`config.mk`:
```
export PLATFORM = asap7
export DESIGN_NAME = conv_pass_sequencer
export DESIGN_NICKNAME = d
export VERILOG_FILES = /design/src/rtl/conv_pkg.sv /design/src/rtl/row_stagger_mask.sv /design/src/rtl/conv_pass_sequencer.sv
export SDC_FILE = /design/constraint.sdc
export NUM_CORES = 1
export LEC_CHECK = 0
export BUFFER_PORTS_ARGS = -buffer_cell BUFx4_ASAP7_75t_R
export CORE_AREA = 1.2 1.2 13.5 13.7
export CORNER = BC
export CTS_CLUSTER_DIAMETER = 30
export DETAILED_ROUTE_END_ITERATION = 10
export DIE_AREA = 0 0 14.7 14.9
export PLACE_DENSITY = 0.67
export SLEW_MARGIN = 30
export SYNTH_ARGS = -nofsm -noshare
export SYNTH_HDL_FRONTEND = slang
export SYNTH_SLANG_ARGS = --single-unit
```
`constraint.sdc`:
```
# times in ps, capacitances in fF
create_clock -name clk -period 750 [get_ports clk]
set_input_delay 112.5 -clock clk [delete_from_list [all_inputs] [get_ports clk]]
set_output_delay 112.5 -clock clk [all_outputs]
set_load 2 [all_outputs]
```
`src/rtl/conv_pkg.sv`:
```
// rtl/conv_pkg.sv - shared types and defaults for the convolution pass sequencer
package conv_pkg;

    localparam int CONV_ROWS  = 32;
    localparam int CONV_DIM_W = 5;
    localparam int CONV_PIX_W = 10;
    localparam int CONV_CH_W  = 4;

    typedef enum logic [2:0] {IDLE, LOAD_W, STREAM, DRAIN, DONE} seq_state_t;

    typedef enum logic [1:0] {MASK_OFF, MASK_ON, MASK_DRAIN} mask_mode_t;

    typedef struct packed {
        logic [CONV_DIM_W-1:0] weight_dim;
        logic [CONV_PIX_W-1:0] pixel_count;
        logic [CONV_CH_W-1:0]  num_passes;
    } conv_cfg_t;

endpackage

```
`src/rtl/row_stagger_mask.sv`:
```
// rtl/row_stagger_mask.sv - per-row input enable vector with staggered drain shut-off
module row_stagger_mask
    import conv_pkg::*;
#(
    parameter int ROWS = CONV_ROWS,
    localparam int RW  = $clog2(ROWS)
) (
    input  logic [1:0]      mode,
    input  logic [RW-1:0]   d,
    output logic [ROWS-1:0] input_en
);

    always_comb begin
        input_en = '0;
        case (mask_mode_t'(mode))
            MASK_ON:    input_en = '1;
            // Rows 0..d have already seen their last operand and are shut off.
            MASK_DRAIN: for (int i = 0; i < ROWS; i++) input_en[i] = (i > int'(d));
            default:    input_en = '0;
        endcase
    end

endmodule

```
`src/rtl/conv_pass_sequencer.sv`:
```
// rtl/conv_pass_sequencer.sv - multi-pass weight load / stream / drain sequencer for the systolic array
module conv_pass_sequencer
    import conv_pkg::*;
#(
    parameter int ROWS  = CONV_ROWS,
    parameter int DIM_W = CONV_DIM_W,
    parameter int PIX_W = CONV_PIX_W,
    parameter int CH_W  = CONV_CH_W
) (
    input  logic             clk,
    input  logic             nrst,
    input  logic             start,
    input  logic             abort,
    input  logic [DIM_W-1:0] weight_dim,
    input  logic [PIX_W-1:0] pixel_count,
    input  logic [CH_W-1:0]  num_passes,
    output logic             w_ps,
    output logic [ROWS-1:0]  input_en,
    output logic             out_valid,
    output logic             acc_first,
    output logic [CH_W-1:0]  pass_idx,
    output logic             pass_done,
    output logic             conv_finish,
    output logic             busy,
    output logic             cfg_err
);

    localparam int RW = $clog2(ROWS);

    seq_state_t       state;
    conv_cfg_t        cfg;
    conv_cfg_t        req;
    logic [RW-1:0]    row_cnt;
    logic [PIX_W-1:0] pix_cnt;
    logic [DIM_W-1:0] ov_wait;
    logic [PIX_W-1:0] ov_left;
    logic             req_ok;
    mask_mode_t       mask_mode;

    assign req = '{weight_dim: weight_dim, pixel_count: pixel_count, num_passes: num_passes};
    assign req_ok = (pixel_count != '0) && (num_passes != '0) && (weight_dim != '0)
                 && (32'(weight_dim) <= 32'(ROWS));

    assign mask_mode = (state == LOAD_W || state == STREAM) ? MASK_ON :
                       (state == DRAIN) ? MASK_DRAIN : MASK_OFF;

    row_stagger_mask #(.ROWS(ROWS)) u_mask (
        .mode     (mask_mode),
        .d        (row_cnt),
        .input_en (input_en)
    );

    always_ff @(posedge clk or negedge nrst) begin
        if (!nrst) begin
            state <= IDLE; cfg <= '0; row_cnt <= '0; pix_cnt <= '0; ov_wait <= '0; ov_left <= '0;
            w_ps <= 1'b1; out_valid <= 1'b0; acc_first <= 1'b0; pass_idx <= '0;
            pass_done <= 1'b0; conv_finish <= 1'b0; busy <= 1'b0; cfg_err <= 1'b0;
        end else if (abort) begin
            state <= IDLE; cfg <= '0; row_cnt <= '0; pix_cnt <= '0; ov_wait <= '0; ov_left <= '0;
            w_ps <= 1'b1; out_valid <= 1'b0; acc_first <= 1'b0; pass_idx <= '0;
            pass_done <= 1'b0; conv_finish <= 1'b0; busy <= 1'b0; cfg_err <= 1'b0;
        end else begin
            pass_done   <= 1'b0;
            conv_finish <= 1'b0;
            cfg_err     <= 1'b0;

            // Result window runs off its own counters so it can trail into DRAIN.
            if (ov_wait != '0) begin
                ov_wait <= ov_wait - DIM_W'(1);
                if (ov_wait == DIM_W'(1)) begin
                    out_valid <= 1'b1;
                    acc_first <= (pass_idx == '0);
                    ov_left   <= cfg.pixel_count - PIX_W'(1);
                end
            end else if (out_valid) begin
                if (ov_left == '0) begin
                    out_valid <= 1'b0;
                    acc_first <= 1'b0;
                end else begin
                    ov_left <= ov_left - PIX_W'(1);
                end
            end

            case (state)
                IDLE: begin
                    if (start) begin
                        if (req_ok) begin
                            cfg     <= req;
                            state   <= LOAD_W;
                            busy    <= 1'b1;
                            row_cnt <= '0;
                        end else begin
                            cfg_err <= 1'b1;
                        end
                    end
                end
                LOAD_W: begin
                    if (row_cnt == RW'(ROWS - 1)) begin
                        row_cnt <= '0;
                        pix_cnt <= '0;
                        w_ps    <= 1'b0;
                        ov_wait <= cfg.weight_dim;
                        state   <= STREAM;
                    end else begin
                        row_cnt <= row_cnt + RW'(1);
                    end
                end
                STREAM: begin
                    if (pix_cnt == cfg.pixel_count - PIX_W'(1)) begin
                        row_cnt <= '0;
                        state   <= DRAIN;
                    end else begin
                        pix_cnt <= pix_cnt + PIX_W'(1);
                    end
                end
                DRAIN: begin
                    pass_done <= (row_cnt == RW'(ROWS - 2));
                    if (row_cnt == RW'(ROWS - 1)) begin
                        row_cnt <= '0;
                        w_ps    <= 1'b1;
                        if (pass_idx == cfg.num_passes - CH_W'(1)) begin
                            state       <= DONE;
                            conv_finish <= 1'b1;
                        end else begin
                            pass_idx <= pass_idx + CH_W'(1);
                            state    <= LOAD_W;
                        end
                    end else begin
                        row_cnt <= row_cnt + RW'(1);
                    end
                end
                DONE: begin
                    state    <= IDLE;
                    busy     <= 1'b0;
                    pass_idx <= '0;
                end
                default: state <= IDLE;
            endcase
        end
    end

endmodule

```
==> impl_results.md, run 1 <==
- Outcome: finished, final reports clean
- Post-Place Cells: 673
- Worst EP arrival: 286 ps
- Final worst path period share: 53.07%
- Root Buffer: BUFx4
- Post-CTS Setup Inserts: 0
- Max-cap violations: 0
- Overall Global Routing Usage: 7.525%
- Largest net degree at the start of global routing: 64
- Area share of the largest cell type after synthesis: 36.22%
- Initial core utilization: 44.27%
- Vias in the first global route: 4,447
- First-pass GRT wire length: 2172 um
- Mapped Avg Cell Area: 0.1340 um2
- Critical path class: reg -> out
- Worst hold path class: reg -> reg
- Worst vdd ir: 1614 uV
- CP peak stage delay: 67 ps
- Clk sinks: 63
- Number of H-tree levels: 3
- Top Usage Layer GRT: M2
- Startpoint types: flip-flop
- DRT iter0 DRCs: 105
- Pwr per Cell Area: 7925 mW/mm2
- DIE AREA: 219.0 um2
- Chip Width: 14.70 um
- Worst Path Buf+Inv: 2
- Worst-path cell chain: INVx1, AND3x1, AND2x2, AO21x1, OA21x2, BUFx4
- Setup TNS: 0 ps
- Grt total ovfl: 0
- Final Net Count: 617
- Warnings from Yosys: 1
- # DRC: 0
- Clock Skews: 3.195 ps
- Post-Syn Area: 65.93 um2
- Async set-or-reset flop fraction in the synthesized netlist: 100.0%
- CTS buffer count: 9
- Register bit total from synthesis: 63
- Max Fclk: 2512 MHz
- I/O Buffers: 65
- R2R cell count: 7
- Final Max Tran Viols: 0
- Average wire per standard cell: 1.932 um
- Commonest non-fill, non-tap cell in the layout: BUFx4
- Row count: 45
- R2r setup slk: 467 ps
- Slew margin rel.: 55.48%
- Fin cells: 689
- Crit end category: primary output
- Final HPWL DP: 1011 um
- CORE AREA: 148.9 um2
- Required @ worst endpoint: 638 ps
- Min cycle time layout: 398.0 ps
- Worst hold slack: 45.38 ps
- Post-synth top flop: DFFASRHQNx1
- Layout area overhead: 15.92%
- 1st-pass router iterations: 4
- Vias: 4,926
- Share of layout cells above drive strength 1: 28.38%
- Most frequent cells in the layout: BUFx4 (74), DFFASRHQNx1 (63), TIEHIx1 (63)
- DRT antenna net count: 0
- CTS tree: built
- Crit Reg-Reg Endpoint: pix_cnt[0]
- GPL Wtd Cong: 0.5499
- Post-cts repair resize count: 0
- Fin. Hold Viols: 0
- M2 Use GR: 19.10%
- RSZ-0062 raised after global routing: false
- RR Startpoint: row_cnt[2]
- Final WL: 1331 um
- CTS Buffer Depth: 2
- Vias/cell: 7.149
- Inserted Diodes: 0
- Hold path cells: 1
- Critical-path top delay cell: DFFASRHQNx1
- Top delay family on crit path: simple AND/OR/NAND/NOR gates
- Total leakage power: 39.17 nW
- Largest area contributor in the synthesized netlist: DFFASRHQNx1
- Final setup fails: 0
- Synth area leaders: DFFASRHQNx1 (36%), AO21x1 (6.9%), AO22x1 (4.4%)
- Hold path endpoint: pix_cnt[8]
- Worst slew pin tran: 142.5 ps
- Peak fanout along the critical path: 11
- Cts hold-fix bufs: 0
- Syn Inst Count: 492
- I/O pin cnt: 66
- Netlist cell types: 41
- M4 Use GR: 1.482%
- Worst-Skew Late Latency: 47 ps
- Hold Startpoint: pix_cnt[8]
- Chip height: 14.90 um
- Sequential area share after synthesis: 36.22%
- Clock-pin slew on the worst setup and hold paths: 15 ps
- GR Util M3: 13.71%
## kinds of logic (layout without fill, tap and decap cells)
kind of cell              Yosys count  after routing  share of synthesized area (%)
and+or+nand+nor                   154            154                          22.71
AOI/OAI and AO/OA                 149            149                          25.17
xor gates and xnor gates           28             28                          6.900
DFF                                63             63                          36.22
other                               1             63                        0.06634
buffers and inverters              97            142                          8.934
## Yosys cell counts (9+ instances only)
cell type,number
OR4x1,11
XNOR2x2,15
AO32x1,11
AND2x2,22
AO21x1,52
XOR2x2,9
BUFx2,23
OA21x2,20
DFFASRHQNx1,63
AO22x1,22
OR3x1,26
OAI21x1,14
AOI21x1,15
INVx1,61
AND4x1,13
NAND2x1,11
AND3x1,24
NOR2x1,19
## worst reg2reg max path: stages (launching register included)
cell	delay, ps
DFFASRHQNx1	83
OR3x1	30
OR2x2	23
OR3x1	20
AND2x2	22
OAI21x1	33
OA211x2	47
AOI21x1	10
## power by group
part           switching [mW]  internal, mW
sequential             0.0313         0.115
combinational           0.160         0.200
clock                  0.0458        0.0528
## per-layer routing
layer,routed length [um],share of wire (%)
M2,560,42
M3,627,47
M4,100,7.5
M5,43,3.2
M6,0,0
M7,0,0
## worst max path at each step
stage | slack [ps] | from | cells past startpoint | to
6_report | 352 | state[1] | 6 | input_en[2]
5_1_grt | 340 | state[1] | 6 | input_en[2]
4_1_cts | 352 | state[1] | 6 | input_en[2]
3_5_place_dp | 405 | state[1] | 6 | input_en[2]
3_3_place_gp | 410 | state[1] | 6 | input_en[4]
2_1_floorplan | 438 | state[1] | 8 | input_en[1]
## through the flow
| step | power [mW] | utilization, % | setup WS (ps) | area [um2] |
|---|---|---|---|---|
| after detailed placement | 0.5116 | 50.14 | 405.3 | 74.68 |
| after global placement | 0.5085 | 50.14 | 410.2 | 74.68 |
| after CTS | 0.6092 | 51.32 | 352.5 | 76.43 |
| after global routing | 0.6282 | 51.32 | 339.6 | 76.43 |
| after floorplan | 0.4067 | - | 437.5 | 68.64 |
| final | 0.6057 | 51.32 | 352.0 | 76.43 |
## final cells by class
type	count	area, um2
multi-input combinational	331	36.11
clock buffer	14	1.604
tie	63	2.756
timing repair buffer	65	6.634
sequential	63	23.88
inverter	61	2.668
tap	90	2.624
clock inverter	2	0.1458
fill	773	72.51
## flip-flops by register name, indices dropped and copies added (netlist names), 3 cells and up
register	flops
cfg	19
pass_idx	4
ov_wait	5
state	3
ov_left	10
row_cnt	5
pix_cnt	10
Power figures use the tool's default switching activity.
==> inputs of run 2 (changes only) <==
--- a/config.mk
+++ b/config.mk
@@ -11,7 +11,7 @@
 export CTS_CLUSTER_DIAMETER = 30
 export DETAILED_ROUTE_END_ITERATION = 10
 export DIE_AREA = 0 0 14.7 14.9
-export PLACE_DENSITY = 0.67
+export PLACE_DENSITY = 0.69
 export SLEW_MARGIN = 30
 export SYNTH_ARGS = -nofsm -noshare
 export SYNTH_HDL_FRONTEND = slang
==> constraint.sdc (replaced) <==
# times in ps, capacitances in fF
create_clock -name clk -period 329 [get_ports clk]
set_input_delay 49.35 -clock clk [delete_from_list [all_inputs] [get_ports clk]]
set_output_delay 49.35 -clock clk [all_outputs]
set_load 2 [all_outputs]
==> impl_results.md, run 2 (same netlist as run 1, synthesis figures left out) <==
- Clock-pin slew on the worst setup and hold paths: 17 ps (+2 ps)
- Min cycle time layout: 314.5 ps
- Multi-input logic area: 36.11 um2 (unchanged)
- Dpl cell area: 75.03 um2 (+0.47%)
- DIE AREA: 219.0 um2 (unchanged)
- CTS tree: built
- Post-cts repair resize count: 0 (unchanged)
- Worst EP arrival: 265 ps (-20 ps)
- Cell-internal power: 0.8103 mW (+120%)
- Outcome: finished, final reports clean
- Sw frac: 40.35% (+1.1 points)
- Top delay family on crit path: simple AND/OR/NAND/NOR gates
- First-pass GRT wire length: 2159 um (-0.60%)
- Critical path class: reg -> out
- Required @ worst endpoint: 280 ps (-358 ps)
- Final worst path period share: 95.59%
- Slew margin rel.: 57.27% (+1.8 points)
- Worst-path cell chain: XOR2x2, AND2x2, OR4x1, OR3x1, AND2x2, BUFx4
- Register Area: 23.88 um2 (unchanged)
- Comb power frac: 61.2% (+1.7 points)
- I/O pin cnt: 66 (unchanged)
- Flop pwr share: 24.2% (about the same)
- Fillers: 798 (+3.2%)
- Switching pwr: 0.5483 mW (+130%)
- Max reg flops: 19 (unchanged)
- Overall Global Routing Usage: 7.423% (-0.10 points)
- Worst slew pin tran: 136.7 ps (-5.752 ps)
- Setup TNS: 0 ps (unchanged)
- Chip height: 14.90 um (unchanged)
- Top reg by flops: cfg
- # DRC: 0 (unchanged)
- Post-CTS Setup Inserts: 0 (unchanged)
- Commonest non-fill, non-tap cell in the layout: BUFx4
- Number of H-tree levels: 3 (unchanged)
- Most frequent cells in the layout: BUFx4 (74), DFFASRHQNx1 (63), TIEHIx1 (63)
- Final HPWL DP: 1028 um (+1.7%)
- Layout area overhead: 16.21%
- Average wire per standard cell: 1.893 um (-2.0%)
- Chip Width: 14.70 um (unchanged)
- Vias in the first global route: 4,491 (+0.99%)
- Initial core utilization: 44.27% (unchanged)
- Critical-path top delay cell: DFFASRHQNx1
- I/O Buffers: 65 (unchanged)
- Final Net Count: 622 (+0.81%)
- Cts hold-fix bufs: 0 (unchanged)
- Total leakage power: 39.57 nW (+1.0%)
- DRT antenna net count: 0 (unchanged)
- Final Max Tran Viols: 0 (unchanged)
- Largest net degree at the start of global routing: 64 (unchanged)
- Grt total ovfl: 0 (unchanged)
- RSZ-0062 raised after global routing: false
- Row count: 45 (unchanged)
- Fin. Hold Viols: 0 (unchanged)
- CTS buffer count: 9 (unchanged)
- Fin area: 76.62 um2 (+0.25%)
- Max-cap violations: 0 (unchanged)
- Worst Path Buf+Inv: 1 (-1)
- Max Fclk: 3180 MHz
- Final WL: 1312 um (-1.4%)
- Most frequent cell on the critical path: AND2x2
- Root Buffer: BUFx4
- Worst-Skew Late Latency: 46 ps (about the same)
- Biggest regs: cfg x19, ov_left x10, pix_cnt x10
- Clock power share: 14.6% (-1.7 points)
- CP peak stage delay: 65 ps (-2 ps)
- Vias: 4,913 (-0.26%)
- Peak fanout along the critical path: 23 (+12)
- GPL Wtd Cong: 0.5569 (+1.3%)
- Clk sinks: 63 (unchanged)
- DRT iter0 DRCs: 136 (+30%)
- Worst vdd ir: 3986 uV (+150%)
- Worst hold path class: in -> async
- 1st-pass router iterations: 4 (unchanged)
- Final setup fails: 0 (unchanged)
- Inserted Diodes: 0 (unchanged)
- Crit end category: primary output
- Startpoint types: flip-flop
- CTS Buffer Depth: 2 (unchanged)
- Vias/cell: 7.089 (-0.84%)
- CORE AREA: 148.9 um2 (unchanged)
- Pwr per Cell Area: 17,730 mW/mm2 (+120%)
- Clock Skews: 2.935 ps (-0.2592 ps)
- Share of layout cells above drive strength 1: 28.86% (+0.48 points)
==> run 2: cell count changes in the layout (fill, tap and decap cells not counted) <==
cell    before  now
BUFx8        0    1
INVx4        0    1
BUFx3        0    5
BUFx12       2    0
INVx3        2    3
INVx5        0    1
BUFx2        3    0
==> run 2: worst register-to-register path: stages (launching register included) <==
cell and delay [ps]:
DFFASRHQNx1 61, AND3x1 49, XNOR2x2 31, OA21x2 16, AND5x2 32, NAND2x2 24, OA211x2 38, AOI21x1 10
==> run 2: worst paths after layout <==
check | from | slack [ps] | to | cells past startpoint
setup reg to reg | cfg[4] | 55 | pix_cnt[0] | 7
hold / removal | nrst | 13 | pass_idx[3] | 1
min in group clk | pixel_count[8] | 21 | cfg[12] | 2
max in group asynchronous | nrst | 246 | w_ps | 1
hold reg to reg | cfg[18] | 46 | ov_wait[4] | 2
setup / recovery | state[0] | 15 | input_en[21] | 6
==> run 2: final cells by class <==
| class | count | area share (%) |
|---|---|---|
| Multi-Input combinational cell | 331 | 47.14 |
| Sequential cell | 63 | 31.17 |
| Timing Repair Buffer | 70 | 9.229 |
| Tie cell | 63 | 3.597 |
| Inverter | 61 | 3.482 |
| Tap cell | 90 | 3.425 |
| Clock buffer | 10 | 1.427 |
| Clock inverter | 5 | 0.5328 |
==> run 2: power groups by stage <==
stage	Clock, mW	Combinational [mW]	Sequential (mW)
floorplan	0	0.618	0.309
global placement	0	0.822	0.338
detailed placement	0	0.829	0.339
CTS	0.200	0.829	0.334
global route	0.210	0.867	0.333
finish	0.198	0.832	0.329
==> run 2: layer usage <==
| layer | GRT usage, % | vias to the layer above | wire length [um] |
|---|---|---|---|
| M7 | 0 | - | 0 |
| M6 | 0 | 0 | 0 |
| M5 | 2.226 | 0 | 39 |
| M4 | 2.049 | 45 | 125 |
| M3 | 14.17 | 326 | 632 |
| M2 | 17.83 | 2670 | 515 |
| M1 | - | 1872 | - |
==> run 2: through the flow <==
stage | worst slack, ps | std cells | hold WS (ps) | power (mW) | util [%]
after floorplan | 79.70 | 554 | 23.56 | 0.9272 | -
after global placement | 64.30 | 677 | 45.09 | 1.160 | 50.38
after detailed placement | 60.10 | 677 | 46.29 | 1.168 | 50.38
after CTS | 7.886 | 692 | 19.42 | 1.363 | 51.39
after global routing | 5.458 | 693 | 12.47 | 1.410 | 51.44
final | 14.52 | 693 | 13.50 | 1.359 | 51.44
==> inputs of run 3 (changes only) <==
--- a/config.mk
+++ b/config.mk
@@ -6,12 +6,12 @@
 export NUM_CORES = 1
 export LEC_CHECK = 0
 export BUFFER_PORTS_ARGS = -buffer_cell BUFx4_ASAP7_75t_R
-export CORE_AREA = 1.2 1.2 13.5 13.7
+export CORE_AREA = 1.2 1.2 12.5 12.7
 export CORNER = BC
 export CTS_CLUSTER_DIAMETER = 30
 export DETAILED_ROUTE_END_ITERATION = 10
-export DIE_AREA = 0 0 14.7 14.9
-export PLACE_DENSITY = 0.69
+export DIE_AREA = 0 0 13.7 13.9
+export PLACE_DENSITY = 0.79
 export SLEW_MARGIN = 30
 export SYNTH_ARGS = -nofsm -noshare
 export SYNTH_HDL_FRONTEND = slang
==> impl_results.md, run 3 (same netlist as run 1, synthesis figures left out) <==
- Clk sinks: 63 (unchanged)
- Clock Skews: 3.855 ps (+0.9200 ps)
- Top Usage Layer GRT: M2
- Vias: 4,939 (+0.53%)
- GR Util M3: 15.85% (+1.7 points)
- Vias/cell: 7.148 (+0.82%)
- Chip Width: 13.70 um (-6.8%)
- Row count: 42 (-6.7%)
- CP peak stage delay: 65 ps (about the same)
- I/O pin cnt: 66 (unchanged)
- Final Max Tran Viols: 0 (unchanged)
- Root Buffer: BUFx4
- 1st-pass router iterations: 4 (unchanged)
- DIE AREA: 190.4 um2 (-13%)
- Overall Global Routing Usage: 8.367% (+0.94 points)
- Max Fclk: 3163 MHz (-0.53%)
- Slew margin rel.: 55.76% (-1.5 points)
- Worst EP arrival: 267 ps (+2 ps)
- Fin. Hold Viols: 0 (unchanged)
- Final WL: 1295 um (-1.3%)
- DRT iter0 DRCs: 84 (-38%)
- Peak fanout along the critical path: 23 (unchanged)
- Post-CTS Setup Inserts: 0 (unchanged)
- Critical-path top delay cell: DFFASRHQNx1
- Initial core utilization: 51.76% (+7.5 points)
- Worst-Skew Late Latency: 48 ps (+2 ps)
- R2r setup slk: 52 ps (-3 ps)
- Top reg by flops: cfg
- Average wire per standard cell: 1.874 um (-1.0%)
- Biggest regs: cfg x19, ov_left x10, pix_cnt x10
- Most frequent cell on the critical path: AND2x2
- Chip height: 13.90 um (-6.7%)
- Max-cap violations: 0 (unchanged)
- # DRC: 0 (unchanged)
- Worst slew pin tran: 141.6 ps (+4.832 ps)
- CTS buffer count: 9 (unchanged)
- Crit end category: primary output
- Worst Path Buf+Inv: 1 (unchanged)
- Fin area: 77.06 um2 (+0.57%)
- Final Net Count: 625 (+0.48%)
- Share of layout cells above drive strength 1: 29.32% (+0.47 points)
- Critical path class: reg -> out
- Final setup fails: 0 (unchanged)
- Top delay family on crit path: simple AND/OR/NAND/NOR gates
- Layout area overhead: 16.87%
- CTS Buffer Depth: 2 (unchanged)
- DRT antenna net count: 0 (unchanged)
- Required @ worst endpoint: 280 ps (about the same)
- M4 Use GR: 2.103% (+0.054 points)
- Dpl cell area: 74.94 um2 (-0.12%)
- Grt total ovfl: 0 (unchanged)
- Core Util, Final: 60.50% (+9.1 points)
- I/O Buffers: 65 (unchanged)
- Commonest non-fill, non-tap cell in the layout: BUFx4
- Outcome: finished, final reports clean
- Vias in the first global route: 4,434 (-1.3%)
- Most frequent cells in the layout: BUFx4 (74), DFFASRHQNx1 (63), TIEHIx1 (63)
- Cts hold-fix bufs: 0 (unchanged)
- Largest net degree at the start of global routing: 64 (unchanged)
- Final HPWL DP: 994 um (-3.3%)
- CTS tree: built
- Pwr per Cell Area: 18,170 mW/mm2 (+2.5%)
- Final worst slack: 12.85 ps (-1.666 ps)
- First-pass GRT wire length: 2145 um (-0.65%)
- CORE AREA: 127.4 um2 (-14%)
- Worst hold path class: in -> async
- Setup WS pre-CTS: 62.23 ps (+2.131 ps)
- Total leakage power: 40.24 nW (+1.7%)
- RSZ-0062 raised after global routing: false
- Final worst path period share: 96.09% (+0.51 points)
- Number of H-tree levels: 3 (unchanged)
- Post-cts repair resize count: 0 (unchanged)
- Worst vdd ir: 13,560 uV (+240%)
- GPL Wtd Cong: 0.5496 (-1.3%)
- Clock-pin slew on the worst setup and hold paths: 18 ps (about the same)
- Worst-path cell chain: XOR2x2, AND2x2, OR4x1, OR3x1, AND2x2, BUFx4
- Setup TNS: 0 ps (unchanged)
- Max reg flops: 19 (unchanged)
- M2 Use GR: 20.72% (+2.9 points)
- Inserted Diodes: 0 (unchanged)
- Startpoint types: flip-flop
- Min cycle time layout: 316.1 ps (+1.666 ps)
[run 3: worst paths after layout]
path	start	depth (start not counted)	endpoint
max in group asynchronous	nrst	1	w_ps
min	nrst	1	ov_left[5]
min reg2reg	pix_cnt[8]	1	pix_cnt[8]
max reg2reg	cfg[4]	7	pix_cnt[0]
max	state[0]	6	input_en[21]
min in group clk	pixel_count[8]	2	cfg[12]
[run 3: worst reg2reg max path: stages (launching register included)]
cell and delay (ps):
DFFASRHQNx1 63, AND3x1 50, XNOR2x2 30, OA21x2 16, AND5x2 32, NAND2x2 22
OA211x2 39, AOI21x1 10
[run 3: metrics by stage]
step	total power, mW	instances	hold WS, ps
2_1_floorplan	0.9272	554	23.56
3_5_place_dp	1.166	672	44.78
5_1_grt	1.451	691	16.92
6_report	1.400	691	17.50
4_1_cts	1.391	688	18.64
3_3_place_gp	1.156	672	44.95
[run 3: layer usage]
metal	vias to the layer above	routed length (um)
M6	0	0
M1	1880	-
M7	-	0
M5	0	31
M3	275	630
M4	36	114
M2	2748	518
[run 3: final cells by class]
cell class                      count  area (um2)
Clock buffer                       11       1.327
Clock inverter                      5      0.4666
Fill cell                         678       50.32
Inverter                           61       2.668
Multi-Input combinational cell    331       36.11
Sequential cell                    63       23.88
Tap cell                           84       2.449
Tie cell                           63       2.756
Timing Repair Buffer               73       7.392
[run 3: where the power goes]
group	leakage [nW]	internal, mW	switching (mW)	total [mW]
clock	1.42	0.110	0.119	0.229
combinational	32.2	0.468	0.374	0.842
sequential	6.65	0.262	0.0665	0.329
total	40.2	0.840	0.560	1.40
